==> src/rtl/tmr_alu_sequencer.sv <==
// Sequences one operation at a time through a triple-modular-redundant ALU:
// holds operands, samples the external voter, retries on no-majority, tracks per-replica faults.
module tmr_alu_sequencer #(
    parameter int DATA_W    = 32,
    parameter int ALU_LAT   = 1,
    parameter int MAX_RETRY = 2,
    parameter int CNT_W     = 8
) (
    input  logic              clock,
    input  logic              reset,
    input  logic              in_valid,
    output logic              in_ready,
    input  logic [4:0]        in_opcode,
    input  logic [DATA_W-1:0] in_a,
    input  logic [DATA_W-1:0] in_b,
    output logic [4:0]        alu_opcode,
    output logic [DATA_W-1:0] alu_a,
    output logic [DATA_W-1:0] alu_b,
    input  logic [DATA_W-1:0] alu_res_a,
    input  logic [DATA_W-1:0] alu_res_b,
    input  logic [DATA_W-1:0] alu_res_c,
    input  logic [DATA_W-1:0] vote_out,
    input  logic              vote_error,
    input  logic              vote_invalid,
    output logic              out_valid,
    input  logic              out_ready,
    output logic [DATA_W-1:0] out_result,
    output logic              out_corrected,
    output logic              out_fault,
    input  logic              cnt_clear,
    output logic [CNT_W-1:0]  err_cnt_a,
    output logic [CNT_W-1:0]  err_cnt_b,
    output logic [CNT_W-1:0]  err_cnt_c
);
    localparam logic [1:0] S_IDLE  = 2'd0;
    localparam logic [1:0] S_ISSUE = 2'd1;
    localparam logic [1:0] S_CHECK = 2'd2;
    localparam logic [1:0] S_RESP  = 2'd3;

    localparam int WAIT_W  = (ALU_LAT < 2) ? 1 : $clog2(ALU_LAT);
    localparam int RETRY_W = (MAX_RETRY < 1) ? 1 : $clog2(MAX_RETRY + 1);

    logic [1:0]         state_q, state_d;
    logic [4:0]         opcode_q, opcode_d;
    logic [DATA_W-1:0]  a_q, a_d, b_q, b_d;
    logic [WAIT_W-1:0]  wait_q, wait_d;
    logic [RETRY_W-1:0] retry_q, retry_d;
    logic [DATA_W-1:0]  result_q, result_d;
    logic               corrected_q, corrected_d;
    logic               fault_q, fault_d;

    always_comb begin
        state_d     = state_q;
        opcode_d    = opcode_q;
        a_d         = a_q;
        b_d         = b_q;
        wait_d      = wait_q;
        retry_d     = retry_q;
        result_d    = result_q;
        corrected_d = corrected_q;
        fault_d     = fault_q;
        case (state_q)
            S_IDLE: begin
                if (in_valid) begin
                    opcode_d = in_opcode;
                    a_d      = in_a;
                    b_d      = in_b;
                    wait_d   = '0;
                    retry_d  = '0;
                    state_d  = S_ISSUE;
                end
            end
            S_ISSUE: begin
                if (wait_q == WAIT_W'(ALU_LAT - 1)) begin
                    state_d = S_CHECK;
                end else begin
                    wait_d = wait_q + WAIT_W'(1);
                end
            end
            S_CHECK: begin
                if (!vote_invalid) begin
                    result_d    = vote_out;
                    corrected_d = vote_error;
                    fault_d     = 1'b0;
                    state_d     = S_RESP;
                end else if (retry_q < RETRY_W'(MAX_RETRY)) begin
                    retry_d = retry_q + RETRY_W'(1);
                    wait_d  = '0;
                    state_d = S_ISSUE;
                end else begin
                    result_d    = vote_out;
                    corrected_d = 1'b0;
                    fault_d     = 1'b1;
                    state_d     = S_RESP;
                end
            end
            default: begin
                if (out_ready) begin
                    state_d = S_IDLE;
                end
            end
        endcase
    end

    always_ff @(posedge clock or posedge reset) begin
        if (reset) begin
            state_q     <= S_IDLE;
            opcode_q    <= '0;
            a_q         <= '0;
            b_q         <= '0;
            wait_q      <= '0;
            retry_q     <= '0;
            result_q    <= '0;
            corrected_q <= 1'b0;
            fault_q     <= 1'b0;
        end else begin
            state_q     <= state_d;
            opcode_q    <= opcode_d;
            a_q         <= a_d;
            b_q         <= b_d;
            wait_q      <= wait_d;
            retry_q     <= retry_d;
            result_q    <= result_d;
            corrected_q <= corrected_d;
            fault_q     <= fault_d;
        end
    end

    // Per-replica disagreement counters; a clear overrides a same-cycle increment.
    logic [DATA_W-1:0] res_arr [3];
    logic [CNT_W-1:0]  cnt_q [3];
    logic [CNT_W-1:0]  cnt_d [3];

    assign res_arr[0] = alu_res_a;
    assign res_arr[1] = alu_res_b;
    assign res_arr[2] = alu_res_c;

    generate
        for (genvar gi = 0; gi < 3; gi++) begin : g_cnt
            logic inc;
            assign inc = (state_q == S_CHECK) && !vote_invalid && (res_arr[gi] != vote_out);

            always_comb begin
                cnt_d[gi] = cnt_q[gi];
                if (cnt_clear) begin
                    cnt_d[gi] = '0;
                end else if (inc && (cnt_q[gi] != {CNT_W{1'b1}})) begin
                    cnt_d[gi] = cnt_q[gi] + CNT_W'(1);
                end
            end

            always_ff @(posedge clock or posedge reset) begin
                if (reset) begin
                    cnt_q[gi] <= '0;
                end else begin
                    cnt_q[gi] <= cnt_d[gi];
                end
            end
        end
    endgenerate

    assign in_ready      = (state_q == S_IDLE);
    assign out_valid     = (state_q == S_RESP);
    assign alu_opcode    = opcode_q;
    assign alu_a         = a_q;
    assign alu_b         = b_q;
    assign out_result    = result_q;
    assign out_corrected = corrected_q;
    assign out_fault     = fault_q;
    assign err_cnt_a     = cnt_q[0];
    assign err_cnt_b     = cnt_q[1];
    assign err_cnt_c     = cnt_q[2];

endmodule
==> config.mk <==
export PLATFORM = ihp-sg13g2
export DESIGN_NAME = tmr_alu_sequencer
export DESIGN_NICKNAME = d
export VERILOG_FILES = /design/src/rtl/tmr_alu_sequencer.sv
export SDC_FILE = /design/constraint.sdc
export NUM_CORES = 1
export LEC_CHECK = 0
export ABC_AREA = 1
export BUFFER_PORTS_ARGS = -buffer_cell sg13g2_buf_2
export CORE_UTILIZATION = 53
export CTS_BUF_LIST = sg13g2_buf_16
export DETAILED_ROUTE_END_ITERATION = 10
export MAX_ROUTING_LAYER = Metal4
export PLACE_DENSITY_LB_ADDON = 0.15
export SETUP_SLACK_MARGIN = 0.2
export SYNTH_ARGS = -nofsm -noshare
export SYNTH_HDL_FRONTEND = slang
export SYNTH_SLANG_ARGS = --single-unit
==> constraint.sdc <==
create_clock -name clock -period 6.25 [get_ports clock]
set_clock_uncertainty 0.05 [all_clocks]
set_input_delay 1.25 -clock clock [delete_from_list [all_inputs] [get_ports clock]]
set_output_delay 1.25 -clock clock [all_outputs]
set_load 0.01 [all_outputs]
== After elaboration in Yosys (flattened, before gate mapping) ==
Index checks and enable logic that the tools add are counted.

* Add/subtract/negate cells: 5
* Order comparisons: 1
* Eq/ne operators: 14
* Muxes and demuxes: 27
* Reductions and logical operators: 20

{| class="wikitable"
|+ Operators with widths
! operator !! number
|-
| != test 32 bit || 3
|-
| 2-to-1 mux 32 bit || 2
|-
| 2-to-1 mux 8 bit || 6
|-
| adder 8 x 1 -> 8 bit (second input constant) || 3
|-
| != test 8 bit (second input constant) || 3
|-
| 2-to-1 mux 2 bit || 8
|-
| != test 2 bit (second input constant) || 5
|-
| 2-to-1 mux 1 bit || 8
|-
| AND reduction 4 bit || 2
|-
| nonzero test 2 bit || 4
|-
| logical AND 1 bit || 7
|-
| one-hot mux 2 bit (3 select lines) || 1
|-
| equality test 2 bit (second input constant) || 2
|-
| one-hot mux 2 bit (2 select lines) || 1
|-
| AND reduction 2 bit || 2
|-
| nonzero test 4 bit || 1
|-
| one-hot mux 1 bit (3 select lines) || 1
|-
| AND reduction 3 bit || 1
|-
| nonzero test 3 bit || 1
|-
| adder 2 x 1 -> 2 bit (second input constant) || 1
|-
| equality test 2 x 1 -> 1 bit (second input constant) || 1
|-
| logical NOT 2 bit || 1
|-
| less-than comparator 2 bit (second input constant) || 1
|-
| adder 1 bit (second input constant) || 1
|-
| logical NOT 1 bit || 1
|}

* Register bits after elaboration: 132
* Input port bits: 204
* Output and inout bits: 129
* Logic and storage cells: 79

== Depth between registers and ports, before layout ==
Gate-level depths: netlist of run 1.

* Depth in word-level cells: 6
* Mapped depth: 13
* Depth with buffers taken out: 13

== Least setup slack after synthesis of run 1 ==
Ideal clock, no wire load.

* Kind: input -> register
* Start: input vote_out[24]
* End: register cnt_q (netlist bit err_cnt_a[0])
* Library setup time: 0.119 ns
* Arrival time: 1.919 ns
* Data required time: 6.081 ns
* Slack: 4.161 ns
* Cell stages on the path: 11
* Buffers on the path: 1
* Cell sequence: xnor2_1 > nand2_1 > nor2_1 > nand2_1 > nor2_1 > nand2_1 > nand3_1 > buf_4 > nand2_2 > nand2_1 > nand2_1

* Cells in the longest elaborated chain, start to end: 4

{| class="wikitable"
|+ Ends and longest elaborated chain
! what !! RTL line !! source
|-
| start, declared || 22 || <nowiki>input logic [DATA_W-1:0] vote_out,</nowiki>
|-
| != test 32 bit || 141 || <nowiki>assign inc = (state_q == S_CHECK) && !vote_invalid && (res_arr[gi] != vote_out);</nowiki>
|-
| logical AND 1 bit || 141 ||
|-
| logical AND 1 bit || 147 || <nowiki>end else if (inc && (cnt_q[gi] != {CNT_W{1'b1}})) begin</nowiki>
|-
| nonzero test 2 bit (no line) || - ||
|-
| end signal, assigned by index || 156 || <nowiki>cnt_q[gi] <= cnt_d[gi];</nowiki>
|-
| end, declared || 131 || <nowiki>logic [CNT_W-1:0] cnt_q [3];</nowiki>
|}

Every way passes these cells.
A chain may end at the register's enable or synchronous reset.

== Final worst setup path of run 1 ==
* Start: input in_valid
* End: register a_q[24] (netlist: alu_a[24])

* Cells in the longest elaborated chain, start to end: 1

{| class="wikitable"
|+ Ends and longest elaborated chain
! what !! RTL line !! source
|-
| start, declared || 11 || <nowiki>input logic in_valid,</nowiki>
|-
| AND reduction 2 bit (no line) || - ||
|-
| end signal, assigned || 109 || <nowiki>a_q <= '0;</nowiki>
|-
| end signal, assigned || 119 || <nowiki>a_q <= a_d;</nowiki>
|-
| end, declared || 45 || <nowiki>logic [DATA_W-1:0] a_q, a_d, b_q, b_d;</nowiki>
|}

Every way passes these cells.

==> reports/metrics.yaml, run 1 <==
timing:
  relSlewSlack_pct: 85.5
  layout_setup_ws_ps: 3570
  max_freq_ghz: 0.374
  rsz0062_at_grt: "no"
  min_period_ps: 2680
  setup_viol: 0
  tightest_slew_ps: 365
  fin_crit_sh_pct: 42.8
  timing.setup.tns_ps: 0
  hold_violations: 0
  whs_ps: 245
  drv_slew: 0
  drv_fanout: 1
worst_setup_path:
  crit_fanout: 8
  crit_type: "input pin to flop"
  cp_top_family: "buffers and inverters"
  critPathArrivalTime_ps: 2780
  cp_slowest_cell: "buf_1"
  crit_top_cell: "buf_1"
  r2r-start: "state_q[0]"
  cpPeakStageDelay_ps: 260
  end_kind: "flop"
  cp.required_ps: 6360
  start_kind: "input pin"
  startpoint: "in_valid"
  cp_cell_sequence: "buf_2 -> nand2_1 -> buf_1 -> buf_1 -> buf_1 -> buf_1 -> buf_1 -> mux2_1"
  worst-path-buf-inv: 6
cts:
  clock_path_buffers: 3
  cts_root_buf: "buf_16"
  cts.sinks: 131
  h-tree-depth: 5
  cts_tree: "done"
  cts_setup_buffers: 0
  ctsResizeCount: 0
  ctsHoldBuffers: 0
  cts_buffers: 49
  clk_latency_ps: 280
  clk_pin_slew_ps: 20
yosys:
  synth_nets: 811
  yosysTopAreaCell: "dfrbpq_1"
  ys_seq_area_share_pct: 53.8
  synthDominantCellAreaShare_pct: 53.8
  yosysWarnings: 1
  netlist_area_um2: 11900
  synth.distinct_cells: 21
  syn_inst: 607
  synth-seq-cells: 131
  synth.area.top_cells: "dfrbpq_1, mux2_1, xnor2_1"
  synth.avg_cell_area_um2: 19.7
floorplanning:
  io_pins: 333
  rows: 39
  die_area_um2: 34200
  nWellTaps: 0
  die_x_um: 185
  core_um2: 22100
  initial_core_util_pct: 54.1
  die_h_um: 185
final_layout:
  drive_gt1_share_pct: 40.6
  finalInstanceArea_um2: 17300
  fill_cells: 842
  synthToLayoutAreaGrowth_pct: 45.3
  post-route-util_pct: 78.5
  fin_nets: 1218
  diodes: 0
worst_hold_path:
  hp-class: "flop to flop"
  min_from: "out_corrected"
power:
  power_density_nw_per_um2: 240
  leakage_uw: 0.470
  irDropWorstVdd_uv: 3970
global_route:
  grt_use_total_pct: 17.1
  grt_pass1_vias: 6198
  grt_max_degree: 17
  antenna_found_initial: 0
  grt_first_pass_wirelength_um: 47000
  grt_overflow: 0
placement:
  hpwl_um: 25400
  dpl_cell_area_um2: 15100
  port_buffers: 332
  dp_slack_ps: 3370
  routabilityCongestion: 0.777
status:
  status: "complete, but fails checks"
  violations: "fanout limit"
routing:
  wirelength_um: 32300
  viasPerCell: 5.62
  drcViolationCount: 0
  routedWlPerCell_um: 31.8
  vias: 5709
  drtIter0Drc: 316
  dr.pass1.iters: 4
  ant_nets: 0
run:
  drv_cap: 0
-- cell usage in the layout (no fill, tap or decap), drive strengths merged --
cell type / instances
buf: 423
dfrbpq: 131
nand2: 123
mux2: 100
xnor2: 84
nor2: 42
nand3: 26
inv: 21
nor3: 18
xor2: 17
nor2b: 12
o21ai: 9
a21oi: 7
nand2b: 2
-- flip-flops by register name, summed over array words and instances, names as in the netlist --
name / flops
err_cnt_a: 8
err_cnt_c: 8
retry_q: 2
state_q: 2
alu_b: 32
out_corrected: 1
alu_a: 32
alu_opcode: 5
err_cnt_b: 8
out_fault: 1
out_result: 32
-- report_power, final --
group	internal (uW)	total, uW	switching (uW)
sequential	1630	1760	139
clock	1130	1510	380
combinational	478	882	404
total	3240	4160	923
-- through the flow --
stage               power (uW)  std cells
finish                    4160       1015
global route              4300       1015
CTS                       4170       1015
detailed placement        2630        963
global placement          2610        963
floorplan                 2190        607
-- layer usage --
layer   wire length (um)  vias up  global-route usage [%]
Metal5                 0        -                       -
Metal4               947        0                   0.223
Metal3             14500      106                    19.7
Metal2             16900     2694                    30.6
Metal1                 -     2909                       -
-- final timing paths --
path                                  to  slack (ps)  cells past startpoint
min reg2reg                out_corrected         250                      2
max in group asynchronous      alu_b[22]        3940                      6
min in group asynchronous      out_fault        1240                      2
min                        out_corrected         250                      2
max                            alu_a[24]        3570                      8
max reg2reg                    alu_a[24]        4280                      8
-- worst register-to-register path, stage by stage, from the launching register on --
cell and delay, ps:
dfrbpq_1 250, nor2_1 90, nand2_1 70, buf_1 220, buf_1 240, buf_1 220, buf_1 230, buf_1 270
mux2_1 230
-- cell families (layout without fill, tap and decap cells) --
group / Yosys count / after routing / share of synthesized area [%]
xor+xnor: 101 / 101 / 12.3
mux: 100 / 100 / 15.2
flops: 131 / 131 / 53.8
compound gates: 16 / 16 / 1.22
buf+inv: 36 / 444 / 2.25
simple gates: 223 / 223 / 15.3
-- layout make-up --
cell class                 instances  area, um2  area share [%]
sequential                       131       6420            37.0
multi-input combinational        440       5250            30.3
timing repair buffer             374       3320            19.1
clock buffer                      49       2220            12.8
inverter                          18        116           0.670
clock inverter                     3       16.3          0.0942
-- cell usage after synthesis --
cell	instances
a21oi_1	7
buf_1	12
buf_2	4
buf_4	2
dfrbpq_1	131
inv_1	14
inv_2	1
inv_4	3
mux2_1	100
nand2_1	109
nand2_2	14
nand2b_1	2
nand3_1	26
nor2_1	39
nor2_2	3
nor2b_1	2
nor2b_2	10
nor3_1	18
o21ai_1	9
xnor2_1	84
xor2_1	17
(Power assumes the default switching activity.)
==> inputs of run 2 (changes only) <==
- ABC_AREA: 1 -> 0
- CORE_UTILIZATION: 53 -> 49
- clock period: 6.25 -> 2.59 ns (I/O delays scaled with it)
==> reports/metrics.yaml, run 2 <==
status:
  status: "complete, but fails checks"
  violations: "fanout limit"
routing:
  viasPerCell: 6.07
  wirelength_um: 35000
  routedWlPerCell_um: 36.3
  vias: 5853
  drtIter0Drc: 393
  dr.pass1.iters: 4
  ant_nets: 0
  drcViolationCount: 0
yosys:
  synth_nets: 761
  yosysTopAreaCell: "dfrbpq_1"
  ys_seq_area_share_pct: 53.8
  synth_commonest_cells: "dfrbpq_1, mux2_1, xor2_1"
  synth.most_common_cell: "dfrbpq_1"
  synth.distinct_cells: 26
  synth-seq-cells: 131
  synth.avg_cell_area_um2: 21.4
  synth-main-ff-cell: "dfrbpq_1"
  netlist_area_um2: 11900
  synth.area.top_cells: "dfrbpq_1, mux2_1, xor2_1"
  yosysWarnings: 1
  synthDominantCellAreaShare_pct: 53.8
  syn_inst: 557
global_route:
  grt_first_pass_wirelength_um: 50800
  grt_pass1_vias: 6260
  antenna_found_initial: 0
  grt_use_total_pct: 17.5
  grt_max_degree: 17
  grt_overflow: 0
floorplanning:
  rows: 40
  nWellTaps: 0
  die_x_um: 191
  io_pins: 333
  core_um2: 23500
  die_area_um2: 36500
  die_h_um: 191
  initial_core_util_pct: 50.7
cts:
  ctsResizeCount: 0
  cts.sinks: 131
  ctsHoldBuffers: 0
  clock_path_buffers: 3
  cts_tree: "done"
  h-tree-depth: 5
  cts_setup_buffers: 0
  clk_pin_slew_ps: 20
  cts_buffers: 49
  cts_root_buf: "buf_16"
  clk_latency_ps: 280
final_layout:
  synthToLayoutAreaGrowth_pct: 45.3
  diodes: 0
  final_common_cell: "buf_2"
  fin_nets: 1167
  finalInstanceArea_um2: 17300
  final_cell_mix: "buf_2, dfrbpq_1, mux2_1, xor2_1, buf_16"
  drive_gt1_share_pct: 40.6
timing:
  timing.setup.tns_ps: 0
  tightest_slew_ps: 409
  min_period_ps: 1680
  hold_violations: 0
  setup_viol: 0
  drv_fanout: 1
  fin_crit_sh_pct: 64.8
  drv_slew: 0
  rsz0062_at_grt: "no"
  relSlewSlack_pct: 83.7
  max_freq_ghz: 0.596
worst_setup_path:
  end_kind: "flop"
  crit_fanout: 7
  crit_type: "input pin to flop"
  critPathArrivalTime_ps: 1790
  cp.required_ps: 2700
  start_kind: "input pin"
run:
  drv_cap: 0
placement:
  port_buffers: 332
  routabilityCongestion: 0.815
  hpwl_um: 27700
  dpl_cell_area_um2: 15100
power:
  leakage_uw: 0.557
  power_density_nw_per_um2: 574
  irDropWorstVdd_uv: 5810
worst_hold_path:
  hp-class: "flop to flop"
-- run 2: critical path: stages --
cell     delay, ps
buf_2           90
xor2_1         140
nor4_1         390
and4_1         370
a21oi_1        120
mux2_1         150
-- run 2: area by class of cell --
cell class	instances	area, um2
clock inverter	3	16.3
clock buffer	49	2220
multi-input combinational	387	5210
fill	957	6190
inverter	10	56.2
timing repair buffer	384	3400
sequential	131	6420
-- run 2: per-stage QoR --
step	instances	hold slack, ps	power, uW	util (%)	worst slack [ps]
6_report	964	248	9950	73.7	911
5_1_grt	964	264	10300	73.7	836
4_1_cts	964	239	9980	73.7	966
3_5_place_dp	912	235	6280	64.1	675
3_3_place_gp	912	227	6230	64.1	711
2_1_floorplan	557	236	5220	-	668
-- run 2: layer usage --
metal | wire (um) | track usage [%] | vias up
Metal1 | - | - | 2880
Metal2 | 17400 | 31.3 | 2797
Metal5 | 0 | - | -
Metal4 | 1440 | 0.293 | 0
Metal3 | 16100 | 20.2 | 176
-- run 2: worst paths after layout --
path / from / to / slack (ps) / depth (start not counted)
worst max-delay path: vote_out[29] / err_cnt_c[4] / 910 / 6
worst min-delay path: out_fault / out_fault / 250 / 2
worst max register to register: state_q[0] / err_cnt_c[5] / 1010 / 8
worst min register to register: out_fault / out_fault / 250 / 2
max in group asynchronous: reset / alu_a[8] / 1340 / 5
min in group asynchronous: reset / alu_b[22] / 470 / 2
-- run 2: power by group --
group,switching [uW],internal (uW)
registers,312,3900
logic,940,1160
clock network,901,2740
-- run 2: cell families after synthesis --
logic type             share of synthesized area (%)
multiplexers                                    18.1
AND/OR/NAND/NOR                                 10.8
AO/OA/AOI/OAI                                   3.07
XOR/XNOR                                        11.7
flip-flops                                      53.8
buffers and inverters                           2.50
==> inputs of run 3 (changes only) <==
- clock period: 2.59 -> 1.6 ns (I/O delays scaled with it)
==> reports/metrics.yaml, run 3 (synthesis gave the netlist of run 2 again) <==
final_layout:
  final_common_cell: "buf_2"
  synthToLayoutAreaGrowth_pct: 46.0
  final_cell_mix: "buf_2, dfrbpq_1, mux2_1, xor2_1, buf_16"
  fin_nets: 1169
  drive_gt1_share_pct: 41.7
  diodes: 0
  final_cells: 966
  fill_cells: 963
worst_setup_path:
  cp_cell_sequence: "buf_2 -> xor2_1 -> nor4_1 -> and4_1 -> nand2_1 -> a221oi_1"
  r2r_slack_ps: 320
  worst-path-buf-inv: 1
  cp.depth: 6
  cp_top_family: "simple AND/OR/NAND/NOR gates"
  r2r-end: "err_cnt_b[3]"
  crit_fanout: 6
  critPathArrivalTime_ps: 1430
  startpoint: "vote_out[12]"
  r2r_cells: 6
  r2r-start: "state_q[0]"
  cp_slowest_cell: "nor4_1"
  crit_type: "input pin to flop"
  cp.required_ps: 1690
  start_kind: "input pin"
  cpPeakStageDelay_ps: 340
  end_kind: "flop"
  endpoint: "err_cnt_b[5]"
routing:
  drcViolationCount: 0
  drtIter0Drc: 278
  ant_nets: 0
  wirelength_um: 34200
  dr.pass1.iters: 4
  wl_metal3_um: 15700
  wl_metal2_um: 17600
  dr_wl_metal4_um: 873
  vias: 5699
  viasPerCell: 5.90
  routedWlPerCell_um: 35.4
cts:
  ctsResizeCount: 0
  cts.sinks: 131
  clock_path_buffers: 3
  clk_latency_ps: 280
  clk_pin_slew_ps: 20
  cts_root_buf: "buf_16"
  cts_setup_buffers: 0
  cts_tree: "done"
  h-tree-depth: 5
  ctsHoldBuffers: 0
  cts_buffers: 49
global_route:
  grt_first_pass_wirelength_um: 48700
  grt_pass1_vias: 6125
  antenna_found_initial: 0
  grt_max_degree: 17
  grt_use_total_pct: 16.9
  grt_overflow: 0
placement:
  hpwl_um: 27100
  port_buffers: 332
  routabilityCongestion: 0.819
  dp.cells: 914
floorplanning:
  io_pins: 333
  core_um2: 23500
  nWellTaps: 0
  initial_core_util_pct: 50.7
  rows: 40
  die_h_um: 191
  die_x_um: 191
  die_area_um2: 36500
timing:
  fin_crit_sh_pct: 84.0
  max_freq_ghz: 0.744
  rsz0062_at_grt: "no"
  drv_fanout: 1
  min_period_ps: 1340
  relSlewSlack_pct: 85.6
  drv_slew: 0
  setup_viol: 0
  tightest_slew_ps: 362
  hold_violations: 0
power:
  leakage_uw: 0.553
  power_density_nw_per_um2: 928
  power_uw: 16200
  irDropWorstVdd_uv: 9380
status:
  violations: "fanout limit"
  status: "complete, but fails checks"
worst_hold_path:
  hp-class: "input pin to flop"
run:
  drv_cap: 0
-- run 3: cell types whose count changed in the layout (fill, tap and decap cells not counted), sizes merged --
cell  change
buf       +2
-- run 3: layout make-up --
cell class,count,area (um2),share of cell area (%)
Clock buffer,49,2220,12.8
Clock inverter,3,16.3,0.0938
Inverter,10,59.9,0.344
Multi-Input combinational cell,387,5210,29.9
Sequential cell,131,6420,36.9
Timing Repair Buffer,386,3480,20.0
-- run 3: routing by layer --
metal   track usage [%]  up-vias  part of all wire (%)
Metal1                -     2879                     -
Metal2             30.0     2700                    51
Metal4            0.220        0                   2.6
Metal3             19.8      120                    46
Metal5                -        -                     0
-- run 3: worst min-delay path by stage --
stage                     to          from  depth (start not counted)
2_1_floorplan     retry_q[0]    retry_q[0]                          2
3_3_place_gp       out_fault     out_fault                          2
3_5_place_dp       out_fault     out_fault                          2
4_1_cts        alu_opcode[3]  in_opcode[3]                          2
5_1_grt        alu_opcode[1]  in_opcode[1]                          2
6_report            alu_b[3]       in_b[3]                          2
-- run 3: worst reg2reg max path: stages (launching register included) --
cell and delay [ps]:
dfrbpq_1 200, nand2b_1 150, nor2_2 140, buf_1 200
nand4_1 140, a21oi_1 110, mux2_1 170
-- run 3: where the power goes --
part / internal, uW / switching, uW / total (uW)
Combinational: 1900 / 1520 / 3420
Sequential: 6320 / 498 / 6820
Clock: 4430 / 1480 / 5920
Total: 12600 / 3500 / 16200
-- run 3: per-stage QoR --
stage	TNS (ps)	worst slack [ps]	util (%)	instance area [um2]	hold slack [ps]
after CTS	0	290	74.0	17400	151
after detailed placement	-1.57	-1.57	64.5	15200	238
after global placement	0	10.1	64.5	15200	227
after floorplan	0	348	-	11900	236
after global routing	0	206	74.0	17400	147
final	0	256	74.0	17400	174
